### src/rtl/multiword_add_pkg.sv
// Shared types and constants for the byte-sliced multiword adder sequencer.
package multiword_add_pkg;

  localparam int SLICE_W = 8;

  typedef enum logic [1:0] {
    IDLE = 2'd0,
    RUN  = 2'd1,
    DONE = 2'd2
  } state_t;

  // Slice counter width; a single-slice build still needs a 1-bit counter.
  function automatic int idx_width(input int words);
    return (words <= 1) ? 1 : $clog2(words);
  endfunction

endpackage

### src/rtl/adder.sv
// Shared 8-bit ripple-carry adder: {CARRY_OUT, SUM} = A + B + CARRY_IN.
module adder (
  input  logic [7:0] A,
  input  logic [7:0] B,
  input  logic       CARRY_IN,
  output logic [7:0] SUM,
  output logic       CARRY_OUT
);

  logic w_c;

  always_comb begin
    w_c = CARRY_IN;
    SUM = '0;
    for (int i = 0; i < 8; i++) begin
      SUM[i] = A[i] ^ B[i] ^ w_c;
      w_c    = (A[i] & B[i]) | (w_c & (A[i] ^ B[i]));
    end
    CARRY_OUT = w_c;
  end

endmodule

### src/rtl/multiword_add_seq.sv
// Adds WORDS-byte operands by running one shared 8-bit adder over the slices,
// least-significant first, chaining the carry through a register.
module multiword_add_seq
  import multiword_add_pkg::*;
#(
  parameter int WORDS = 4
) (
  input  logic                     CLK,
  input  logic                     RST,
  input  logic                     START_VALID,
  output logic                     START_READY,
  input  logic [SLICE_W*WORDS-1:0] A,
  input  logic [SLICE_W*WORDS-1:0] B,
  input  logic                     CARRY_IN,
  output logic                     RESULT_VALID,
  input  logic                     RESULT_READY,
  output logic [SLICE_W*WORDS-1:0] SUM,
  output logic                     CARRY_OUT,
  output logic                     BUSY,
  output state_t                   DBG_STATE
);

  // Handshakes: a transfer happens on a rising edge where valid and ready are
  // both high; valid never depends on ready, and a held result stays stable.

  localparam int                IDX_W    = idx_width(WORDS);
  localparam logic [IDX_W-1:0]  LAST_IDX = IDX_W'(WORDS - 1);

  state_t                          r_state;
  state_t                          w_next_state;
  logic [IDX_W-1:0]                r_idx;
  logic                            r_carry;
  logic                            r_cout;
  logic [WORDS-1:0][SLICE_W-1:0]   r_a;
  logic [WORDS-1:0][SLICE_W-1:0]   r_b;
  logic [WORDS-1:0][SLICE_W-1:0]   r_sum;

  logic [SLICE_W-1:0]              w_slice_a;
  logic [SLICE_W-1:0]              w_slice_b;
  logic [SLICE_W-1:0]              w_slice_sum;
  logic                            w_slice_cout;
  logic                            w_last;

  assign w_slice_a = r_a[r_idx];
  assign w_slice_b = r_b[r_idx];
  assign w_last    = (r_idx == LAST_IDX);

  adder u_adder (w_slice_a, w_slice_b, r_carry, w_slice_sum, w_slice_cout);

  always_ff @(posedge CLK or posedge RST) begin
    if (RST) begin
      r_state <= IDLE;
    end else begin
      r_state <= w_next_state;
    end
  end

  always_comb begin
    w_next_state = r_state;
    START_READY  = 1'b0;
    RESULT_VALID = 1'b0;
    BUSY         = 1'b0;
    case (r_state)
      IDLE: begin
        START_READY = 1'b1;
        if (START_VALID) w_next_state = RUN;
      end
      RUN: begin
        BUSY = 1'b1;
        if (w_last) w_next_state = DONE;
      end
      DONE: begin
        BUSY         = 1'b1;
        RESULT_VALID = 1'b1;
        if (RESULT_READY) w_next_state = IDLE;
      end
      default: w_next_state = IDLE;
    endcase
  end

  // Untouched upper SUM slices keep the previous result until overwritten.
  always_ff @(posedge CLK or posedge RST) begin
    if (RST) begin
      r_idx   <= '0;
      r_carry <= 1'b0;
      r_cout  <= 1'b0;
      r_a     <= '0;
      r_b     <= '0;
      r_sum   <= '0;
    end else begin
      case (r_state)
        IDLE: begin
          if (START_VALID) begin
            r_a     <= A;
            r_b     <= B;
            r_carry <= CARRY_IN;
            r_idx   <= '0;
          end
        end
        RUN: begin
          r_sum[r_idx] <= w_slice_sum;
          r_carry      <= w_slice_cout;
          if (w_last) begin
            r_cout <= w_slice_cout;
            r_idx  <= '0;
          end else begin
            r_idx <= r_idx + 1'b1;
          end
        end
        default: ;
      endcase
    end
  end

  assign SUM       = r_sum;
  assign CARRY_OUT = r_cout;
  assign DBG_STATE = r_state;

endmodule
### config.mk
export PLATFORM = asap7
export DESIGN_NAME = multiword_add_seq
export DESIGN_NICKNAME = d
export VERILOG_FILES = /design/src/rtl/multiword_add_pkg.sv /design/src/rtl/adder.sv /design/src/rtl/multiword_add_seq.sv
export SDC_FILE = /design/constraint.sdc
export NUM_CORES = 1
export LEC_CHECK = 0
export ABC_CLOCK_PERIOD_IN_PS = 985
export BUFFER_PORTS_ARGS = -buffer_cell BUFx2_ASAP7_75t_R
export CORE_MARGIN = 1
export CORE_UTILIZATION = 51
export CORNER = WC
export DETAILED_ROUTE_END_ITERATION = 10
export PLACE_DENSITY = 0.81
export SYNTH_ARGS = -nofsm -noshare
export SYNTH_HDL_FRONTEND = slang
export SYNTH_HIERARCHICAL = 1
export SYNTH_MINIMUM_KEEP_SIZE = 0
export SYNTH_SLANG_ARGS = --single-unit
### constraint.sdc
# times in ps, capacitances in fF
create_clock -name CLK -period 985 [get_ports CLK]
set_clock_uncertainty 15 [all_clocks]
set_input_delay 147.75 -clock CLK [delete_from_list [all_inputs] [get_ports CLK]]
set_output_delay 147.75 -clock CLK [all_outputs]
set_load 1 [all_outputs]
==> impl_metrics.yaml, run 1 <==
synthesis:
  synthCells: 515
  synth_area_um2: 76.21
  ys_warn_count: 33
  ys_ff_latch: 102
  avgSynthCellArea_um2: 0.1480
  yosys.cell_types.count: 27
  synth-simple-area-share: 0.1697
  ys_seq_area_frac: 0.5074
  synthAdderAreaFrac: 0.02143
  synth-xor-area-share: 0.002104
  synth_compound_area_frac: 0.2085
  synth_comb_area_leader: "compound AO/OA/AOI/OAI gates"
clock_network:
  cts.path.max_buffers: 2
  clock_latency_ps: 95
  cts_num_sinks: 102
  cts.clk_slew.worst_paths_ps: 39
  htreeDepth: 3
  cts_root_buffer: "BUFx4"
  numCtsBuffers: 9
  cts_tree: "built"
detailed_routing:
  drt_drc_violations_left: 0
  num_vias: 5232
  first_pass_iters: 4
  ant_nets: 0
  dr.first_iter.drc_count: 168
  routed_wl_um: 1500
  routed_via_density: 6.556
  routedWlPerCell_um: 1.880
run:
  maxCapViolCount: 0
die:
  initial_utilization: 0.5280
  core_um2: 144.3
  die-area_um2: 202.3
  rows: 44
  pin_count: 107
  die_y_um: 14.22
  floorplan.die.width_um: 14.22
worst_setup_path:
  worstSetupPathType: "reg -> reg"
  critPathRequiredTime_ps: 1038
  crit_fanout: 24
  cp-end-kind: "flop"
  crit_arrival_ps: 1007
  worstRegToRegCells: 21
  startpoint_type: "flop"
  rrSetupSlack_ps: 31
timing:
  clock.fmax_mhz: 1049
  finalMaxSlewViolations: 0
  hold_violations: 0
  fin_crit_sh: 0.9681
  min_period_ps: 953.6
  fin_setup_tns_ps: 0
  setup_viol: 0
  tightest_slew_ps: 242.1
  maxSlewHeadroom: 0.2434
grt:
  grt_use_total: 0.09487
  grt_pass1_wl_um: 2402
  grt_max_degree: 81
  grt-ovfl-total: 0
  grt_pass1_vias: 4990
layout:
  nNetsFinal: 784
  final_area_um2: 90.21
  fillers: 761
  layout_common_cells: "113 x BUFx2, 102 x DFFASRHQNx1, 102 x TIEHIx1"
  final_common_cell: "BUFx2"
  antenna_cells: 0
  final_layout_size_suffix_gt1_frac: 0.4042
  area_delta_synth_final_pct: 18.37
place:
  place_area_um2: 88.63
  hpwl_um: 1142
  gp_congestion: 0.5587
  io_buffers: 106
min_path:
  hp-class: "in -> reg"
  holdPathStages: 2
run_status:
  status: "completed"
-- kinds of logic after synthesis --
| group | Yosys count |
|---|---|
| and+or+nand+nor | 141 |
| other | 1 |
| buffers and inverters | 109 |
| AOI/OAI and AO/OA | 153 |
| DFF | 102 |
| xor gates and xnor gates | 1 |
| adders and majority gates | 8 |
-- cell usage after synthesis, drive strengths merged --
cell         n  share of area
AND3         2         0.0023
XOR2         1         0.0021
OR4         17          0.023
OA211       16          0.024
AO22         1         0.0017
AO221        1         0.0019
TIEHI        1        0.00057
OR2         17          0.020
AND4         3         0.0040
BUF         37          0.042
OR3          8         0.0092
OAI21       17          0.026
FA           8          0.021
NAND2       81          0.093
AND2         3         0.0034
NAND3        1         0.0021
NOR2         1         0.0011
AO21        19          0.022
OR5          8          0.012
DFFASRHQN  102           0.51
INV         72          0.048
OA21        99           0.13
-- final cells by class --
type	count	area, um2	share of cell area
sequential	102	38.67	0.4286
multi-input combinational	303	30.62	0.3394
timing repair buffer	117	8.777	0.09730
tie	102	4.461	0.04946
inverter	72	3.703	0.04105
tap	88	2.566	0.02845
clock buffer	13	1.341	0.01487
clock inverter	1	0.07290	0.0008081
-- metal layers --
metal | global-route usage | up-vias | wire length (um)
M1 | - | 1951 | -
M2 | 0.2155 | 2864 | 520
M3 | 0.1847 | 355 | 720
M4 | 0.03248 | 62 | 190
M5 | 0.03472 | 0 | 68
M6 | 0 | 0 | 0
M7 | 0 | - | 0
-- stage by stage --
stage	setup WS [ps]	hold WS, ps	std cells	utilization
2_1_floorplan	24.30	83.31	616	-
3_3_place_gp	20.47	87.62	783	0.6140
3_5_place_dp	8.510	86.97	783	0.6140
4_1_cts	1.865	62.33	797	0.6238
5_1_grt	-2.845	57.01	798	0.6249
6_report	31.41	65.13	798	0.6249
-- sequential cells by signal (all words and copies together), names as in the netlist --
signal	count
SUM	32
r_a	32
r_b	32
DBG_STATE	2
r_idx	2
CARRY_OUT	1
r_carry	1
-- what timing repair did --
item,4_1_cts,5_1_grt
setup endpoints to repair,0,4
resized for setup,0,1
hold buffers,0,0
setup buffers,0,1
endpoints found under the hold margin,0,0
-- worst max-delay path, cell delays in order, from the launching register on --
cell	delay, ps
DFFASRHQNx1	100
BUFx6f	40
BUFx3	63
NAND2x1	23
OA211x2	57
AO21x1	42
FAx1	50
INVx3	20
FAx1	45
INVx3	20
FAx1	45
INVx3	20
FAx1	45
INVx3	20
FAx1	45
INVx3	20
FAx1	45
INVx3	20
FAx1	91
INVx3	28
OR5x1	33
OA21x2	33
-- final timing paths --
kind	endpoint	start
min in group asynchronous	SUM[12]	RST
max in group asynchronous	r_a[31]	RST
worst max register to register	SUM[23]	r_idx[0]
worst min-delay path	r_a[29]	A[29]
worst max-delay path	SUM[23]	r_idx[0]
worst min register to register	r_a[14]	r_a[14]
Power of run 1 is left out: the tool's default activity adds up to more than one toggle a clock period on the data nets, which glitch-free logic cannot reach.
==> run 2: changes to the inputs <==
Settings changed: PLACE_DENSITY 0.81 to unset, PLACE_DENSITY_LB_ADDON set to 0.08.
==> run 2 against run 1 <==
Flip-flop and latch count stayed put. Setup slack worse by 2.1 ps. First-iteration DRC count is 0.60% higher. Die area stayed put. Global-route usage is 0.17 points higher. Final area is 0.97% higher. Sequential share of layout area is 0.41 points lower. Critical path type unchanged. Largest cell class unchanged. Highest routed layer unchanged.
==> impl_metrics.yaml, run 2 (same netlist as run 1, synthesis figures left out) <==
timing:
  setup_slack_ps: 29.34
  clock.fmax_mhz: 1046
  hold_violations: 0
  hold_slack_ps: 63.47
  rsz0062_at_grt: "true"
  fin_crit_sh: 0.9702
  setup_viol: 0
  min_period_ps: 955.7
  maxSlewHeadroom: 0.1837
  finalMaxSlewViolations: 0
  tightest_slew_ps: 261.2
layout:
  nNetsFinal: 789
  seq_area_um2: 38.67
  final_common_cell: "BUFx2"
  final_layout_size_suffix_gt1_frac: 0.4106
  multi_input_comb_area_um2: 30.62
  utilization: 0.6310
  area_delta_synth_final_pct: 19.51
  layout_common_cells: "118 x BUFx2, 102 x DFFASRHQNx1, 102 x TIEHIx1"
  antenna_cells: 0
  stdcell_count: 804
  fillers: 825
die:
  die_y_um: 14.22
  core_um2: 144.3
  die-area_um2: 202.3
  initial_utilization: 0.5280
  pin_count: 107
  floorplan.die.width_um: 14.22
  rows: 44
worst_setup_path:
  worstSetupPathType: "reg -> reg"
  crit_slowest_cell: "DFFASRHQNx1"
  critPathBufInv: 9
  crit_path_cell_trace: "BUFx6f, NAND2x1, OA211x2, AO21x1, FAx1, INVx3, FAx1, INVx3, FAx1, INVx3, FAx1, INVx3, FAx1, INVx3, FAx1, INVx3, FAx1, INVx3, FAx1, INVx3, OR5x1, OA21x2"
  critPathRequiredTime_ps: 1037
  crit_arrival_ps: 1008
  critical-path-top-delay-family: "adder cells"
  startpoint_type: "flop"
  crit_fanout: 12
  max_stage_delay_ps: 100
  cp-end-kind: "flop"
clock_network:
  numCtsBuffers: 9
  clock_latency_ps: 96
  cts_tree: "built"
  cts.clk_slew.worst_paths_ps: 41
  cts_root_buffer: "BUFx4"
  cts_num_sinks: 102
  htreeDepth: 3
  cts.path.max_buffers: 2
grt:
  grt-ovfl-total: 0
  grt_max_degree: 78
  grt_pass1_vias: 4934
  grt_pass1_wl_um: 2425
  grt_use_total: 0.09661
place:
  hpwl_um: 1131
  io_buffers: 106
  gp_congestion: 0.5495
  placed_cells: 785
  place_ws_ps: 22.41
min_path:
  hp-class: "in -> reg"
detailed_routing:
  dr.first_iter.drc_count: 169
  routed_via_density: 6.567
  num_vias: 5280
  first_pass_iters: 3
  drt_drc_violations_left: 0
  routedWlPerCell_um: 1.899
  routed_wl_um: 1527
  ant_nets: 0
run_status:
  status: "completed"
run:
  maxCapViolCount: 0
-- run 2: cell types whose count changed in the layout (fill, tap and decap cells not counted), sizes merged --
cell,previous run,this run
BUF,130,136
-- run 2: worst paths after layout --
path	cells past startpoint	from	end	slack, ps
max in group asynchronous	3	RST	r_b[13]	646
min reg2reg	2	r_a[31]	r_a[31]	88
max	22	r_idx[0]	SUM[23]	29
max reg2reg	22	r_idx[0]	SUM[23]	29
min	2	B[31]	r_b[31]	63
min in group asynchronous	2	RST	r_a[0]	83
-- run 2: repair_timing --
| item | 4_1_cts | 5_1_grt |
|---|---|---|
| endpoints found under the setup margin | 0 | 4 |
| resized for setup | 0 | 2 |
| hold buffers | 0 | 0 |
| setup buffers | 0 | 4 |
-- run 2: through the flow --
| stage | setup TNS (ps) | instance area (um2) |
|---|---|---|
| final | 0 | 91.08 |
| after global routing | -6.969 | 91.08 |
| after CTS | 0 | 90.76 |
| after detailed placement | 0 | 88.78 |
| after global placement | 0 | 88.78 |
| after floorplan | 0 | 80.63 |
-- run 2: final cells by class --
| class | count | share of cell area |
|---|---|---|
| sequential | 102 | 0.4245 |
| multi-input combinational | 303 | 0.3362 |
| timing repair buffer | 122 | 0.09957 |
| tie | 102 | 0.04898 |
| inverter | 72 | 0.04082 |
| tap | 88 | 0.02817 |
| clock buffer | 14 | 0.02097 |
| clock inverter | 1 | 0.0008004 |
-- run 2: layer usage --
layer / vias up / track usage / wire length (um)
M7: - / 0 / 0
M4: 67 / 0.02787 / 142
M1: 1960 / - / -
M2: 2936 / 0.2273 / 577
M3: 317 / 0.1854 / 740
M5: 0 / 0.03598 / 67
M6: 0 / 0 / 0
-- run 2: worst reg2reg max path, stage delays in order, from the launching register on --
cell	delay (ps)
DFFASRHQNx1	100
BUFx6f	42
NAND2x1	15
OA211x2	52
AO21x1	44
FAx1	53
INVx3	21
FAx1	47
INVx3	20
FAx1	47
INVx3	21
FAx1	46
INVx3	20
FAx1	47
INVx3	20
FAx1	45
INVx3	20
FAx1	45
INVx3	21
FAx1	93
INVx3	28
OR5x1	34
OA21x2	33
Power of run 2 is left out for the same reason.
==> run 3: changes to the inputs <==
Settings changed: SYNTH_HIERARCHICAL 1 to unset, SYNTH_MINIMUM_KEEP_SIZE 0 to unset.
==> run 3 against run 2 <==
Setup slack gained 41 ps. Sequential share of layout area up 0.27 points. Synthesized cell count shrank 0.78%. Die area is 0.72% higher. First-iteration DRC count down 24%. Non-clock buffer count shrank 2. Via count shrank 1.8%. Global-route usage down 0.45 points. Register-to-register slack improved by 41 ps. Utilization down 2.1 points. Critical path depth did not move.
==> impl_metrics.yaml, run 3 <==
clock_network:
  numCtsBuffers: 9
  clock_latency_ps: 97
  cts_num_sinks: 102
  cts_root_buffer: "BUFx4"
  cts_tree: "built"
  cts.path.max_buffers: 2
  cts.clk_slew.worst_paths_ps: 45
  ctsHoldBuffers: 0
  htreeDepth: 3
synthesis:
  yosysMostFrequentCell: "DFFASRHQNx1"
  avgSynthCellArea_um2: 0.1504
  synth-async-reset-ratio: 1.000
  yosys.cell_types.count: 30
  ys.flop_type: "DFFASRHQNx1"
  yosys.area.top_type: "DFFASRHQNx1"
  ys_warn_count: 1
  synth_area_leaders: "DFFASRHQNx1 50%, NAND2x1 9.2%, OA21x2 8.5%"
  synth_top_area_frac: 0.5031
  synth_area_um2: 76.85
  synth_commonest_cells: "102 x DFFASRHQNx1, 81 x NAND2x1, 64 x OA21x2"
  synthCells: 511
  ys_ff_latch: 102
  ys_seq_area_frac: 0.5031
timing:
  setup_slack_ps: 70.50
  rsz0062_at_grt: "false"
  fin_crit_sh: 0.9284
  finalMaxSlewViolations: 0
  fin_setup_tns_ps: 0
  clock.fmax_mhz: 1093
  tightest_slew_ps: 266.0
  setup_viol: 0
  min_period_ps: 914.5
  maxSlewHeadroom: 0.1688
  hold_violations: 0
grt:
  grt_pass1_vias: 4913
  grt_max_degree: 72
  grt-ovfl-total: 0
  grt_pass1_wl_um: 2436
  grt_use_total: 0.09209
place:
  io_buffers: 106
  place_ws_ps: -32.54
  gp_congestion: 0.5391
  hpwl_um: 1095
  place_area_um2: 88.56
die:
  rows: 45
  pin_count: 107
  die_y_um: 14.28
  die-area_um2: 203.8
  core_um2: 148.3
  initial_utilization: 0.5183
  floorplan.die.width_um: 14.28
min_path:
  hp-start: "B[28]"
  hp-class: "in -> reg"
detailed_routing:
  dr.first_iter.drc_count: 128
  wl_m3_um: 729
  routedWlPerCell_um: 1.872
  first_pass_iters: 4
  routed_wl_um: 1490
  ant_nets: 0
  highest_layer: "M5"
  m4_length_um: 120
  num_vias: 5185
  routed_via_density: 6.514
  drt-m2-wl_um: 581
  drt_drc_violations_left: 0
layout:
  nNetsFinal: 778
  area_delta_synth_final_pct: 17.78
  fillers: 802
  final_area_um2: 90.51
  seq_area_um2: 38.67
  final_common_cell: "BUFx2"
  multi_input_comb_area_um2: 31.23
  layout_common_cells: "118 x BUFx2, 102 x DFFASRHQNx1, 102 x TIEHIx1"
  final_layout_size_suffix_gt1_frac: 0.3428
  antenna_cells: 0
worst_setup_path:
  crit_path_cell_trace: "BUFx6f, NAND2x1, OA211x2, AO21x1, FAx1, INVx1, FAx1, INVx1, FAx1, INVx1, FAx1, INVx1, FAx1, INVx1, FAx1, INVx1, FAx1, INVx1, FAx1, BUFx3, AND5x1, AOI21x1"
  r2r-start: "r_idx[0]"
  rrSetupSlack_ps: 70
  cp-end-kind: "flop"
  crit_top_cell: "FAx1"
  worstSetupPathType: "reg -> reg"
  max_stage_delay_ps: 96
  startpoint_type: "flop"
  crit_slowest_cell: "DFFASRHQNx1"
  critPathRequiredTime_ps: 1034
  startpoint: "r_idx[0]"
  crit_arrival_ps: 964
  crit_fanout: 10
power_and_ir_drop:
  p_sw_w: 0.0002580
  peakVddDrop_v: 0.002348
  power.density_nw_per_um2: 6895
  total_leakage_power_nw: 751.4
  combPwrFrac: 0.574
  internal-power_w: 0.0003654
  pwr-share-seq: 0.341
  clockPowerShare: 0.085
  p_total_w: 0.0006241
  p_sw_frac: 0.4133
run_status:
  status: "completed"
run:
  maxCapViolCount: 0
==> run 3: changes by cell type in the layout (fill, tap and decap cells not counted), sizes merged, moves of 7 or more <==
cell and delta:
AND3 +9, AND4 +14, AND5 +8, AOI21 +34
INV -7, OA21 -35, OR3 -8, OR4 -14
OR5 -8
==> run 3: metal layers <==
layer	vias to the layer above	track usage
M3	311	0.1755
M1	1939	-
M5	0	0.03448
M2	2870	0.2193
M6	0	0
M7	-	0
M4	65	0.02486
==> run 3: cell families after synthesis <==
family	share of synthesized area
AO/OA/AOI/OAI	0.2123
buffers and inverters	0.08993
adder cells (fa/ha/maj)	0.02125
flip-flops	0.5031
other	0.0005692
XOR/XNOR	0.002087
AND/OR/NAND/NOR	0.1707
==> run 3: path summary, 6_finish.rpt <==
check                      depth (start not counted)      end
max                                               22  SUM[23]
min                                                2  r_b[28]
max reg2reg                                       22  SUM[23]
min reg2reg                                        1   SUM[8]
max in group asynchronous                          3  SUM[10]
min in group asynchronous                          2  r_a[15]
==> run 3: timing repair <==
item                                    in CTS  in global routing
hold endpoints to repair                     0                  0
cloned                                       0                  0
resized for setup                            1                  0
setup buffers                                1                  1
pin swaps                                    1                  0
endpoints found under the setup margin       4                  2
==> run 3: power groups by stage <==
stage                     Sequential (W)  Combinational [W]  Clock [W]
after global routing            0.000216           0.000378  0.0000569
after global placement          0.000217           0.000347          0
after floorplan                 0.000208           0.000300          0
after CTS                       0.000214           0.000356  0.0000540
final                           0.000213           0.000358  0.0000533
after detailed placement        0.000217           0.000351          0
==> run 3: stage by stage <==
stage          utilization  hold WS [ps]  cells
6_report            0.6104         61.30    796
5_1_grt             0.6104         54.31    796
4_1_cts             0.6094         59.05    795
3_5_place_dp        0.5972         69.57    778
3_3_place_gp        0.5972         69.27    778
2_1_floorplan            -         65.91    612
==> run 3: layout make-up <==
| class | count | share of cell area |
|---|---|---|
| Clock buffer | 14 | 0.01707 |
| Multi-Input combinational cell | 302 | 0.3450 |
| Timing Repair Buffer | 120 | 0.09842 |
| Inverter | 64 | 0.03222 |
| Clock inverter | 2 | 0.001772 |
| Tie cell | 102 | 0.04929 |
| Sequential cell | 102 | 0.4272 |
| Tap cell | 90 | 0.02899 |
==> run 3: critical path, delay by kind of cell (launching register included) <==
kind                     cells  cell delay [ps]
adder cells (fa/ha/maj)      8              323
buffers and inverters        9              276
AO/OA/AOI/OAI                3              115
flip-flops                   1               96
AND/OR/NAND/NOR              2               56
Note: power is estimated with default switching activity, not from simulation.
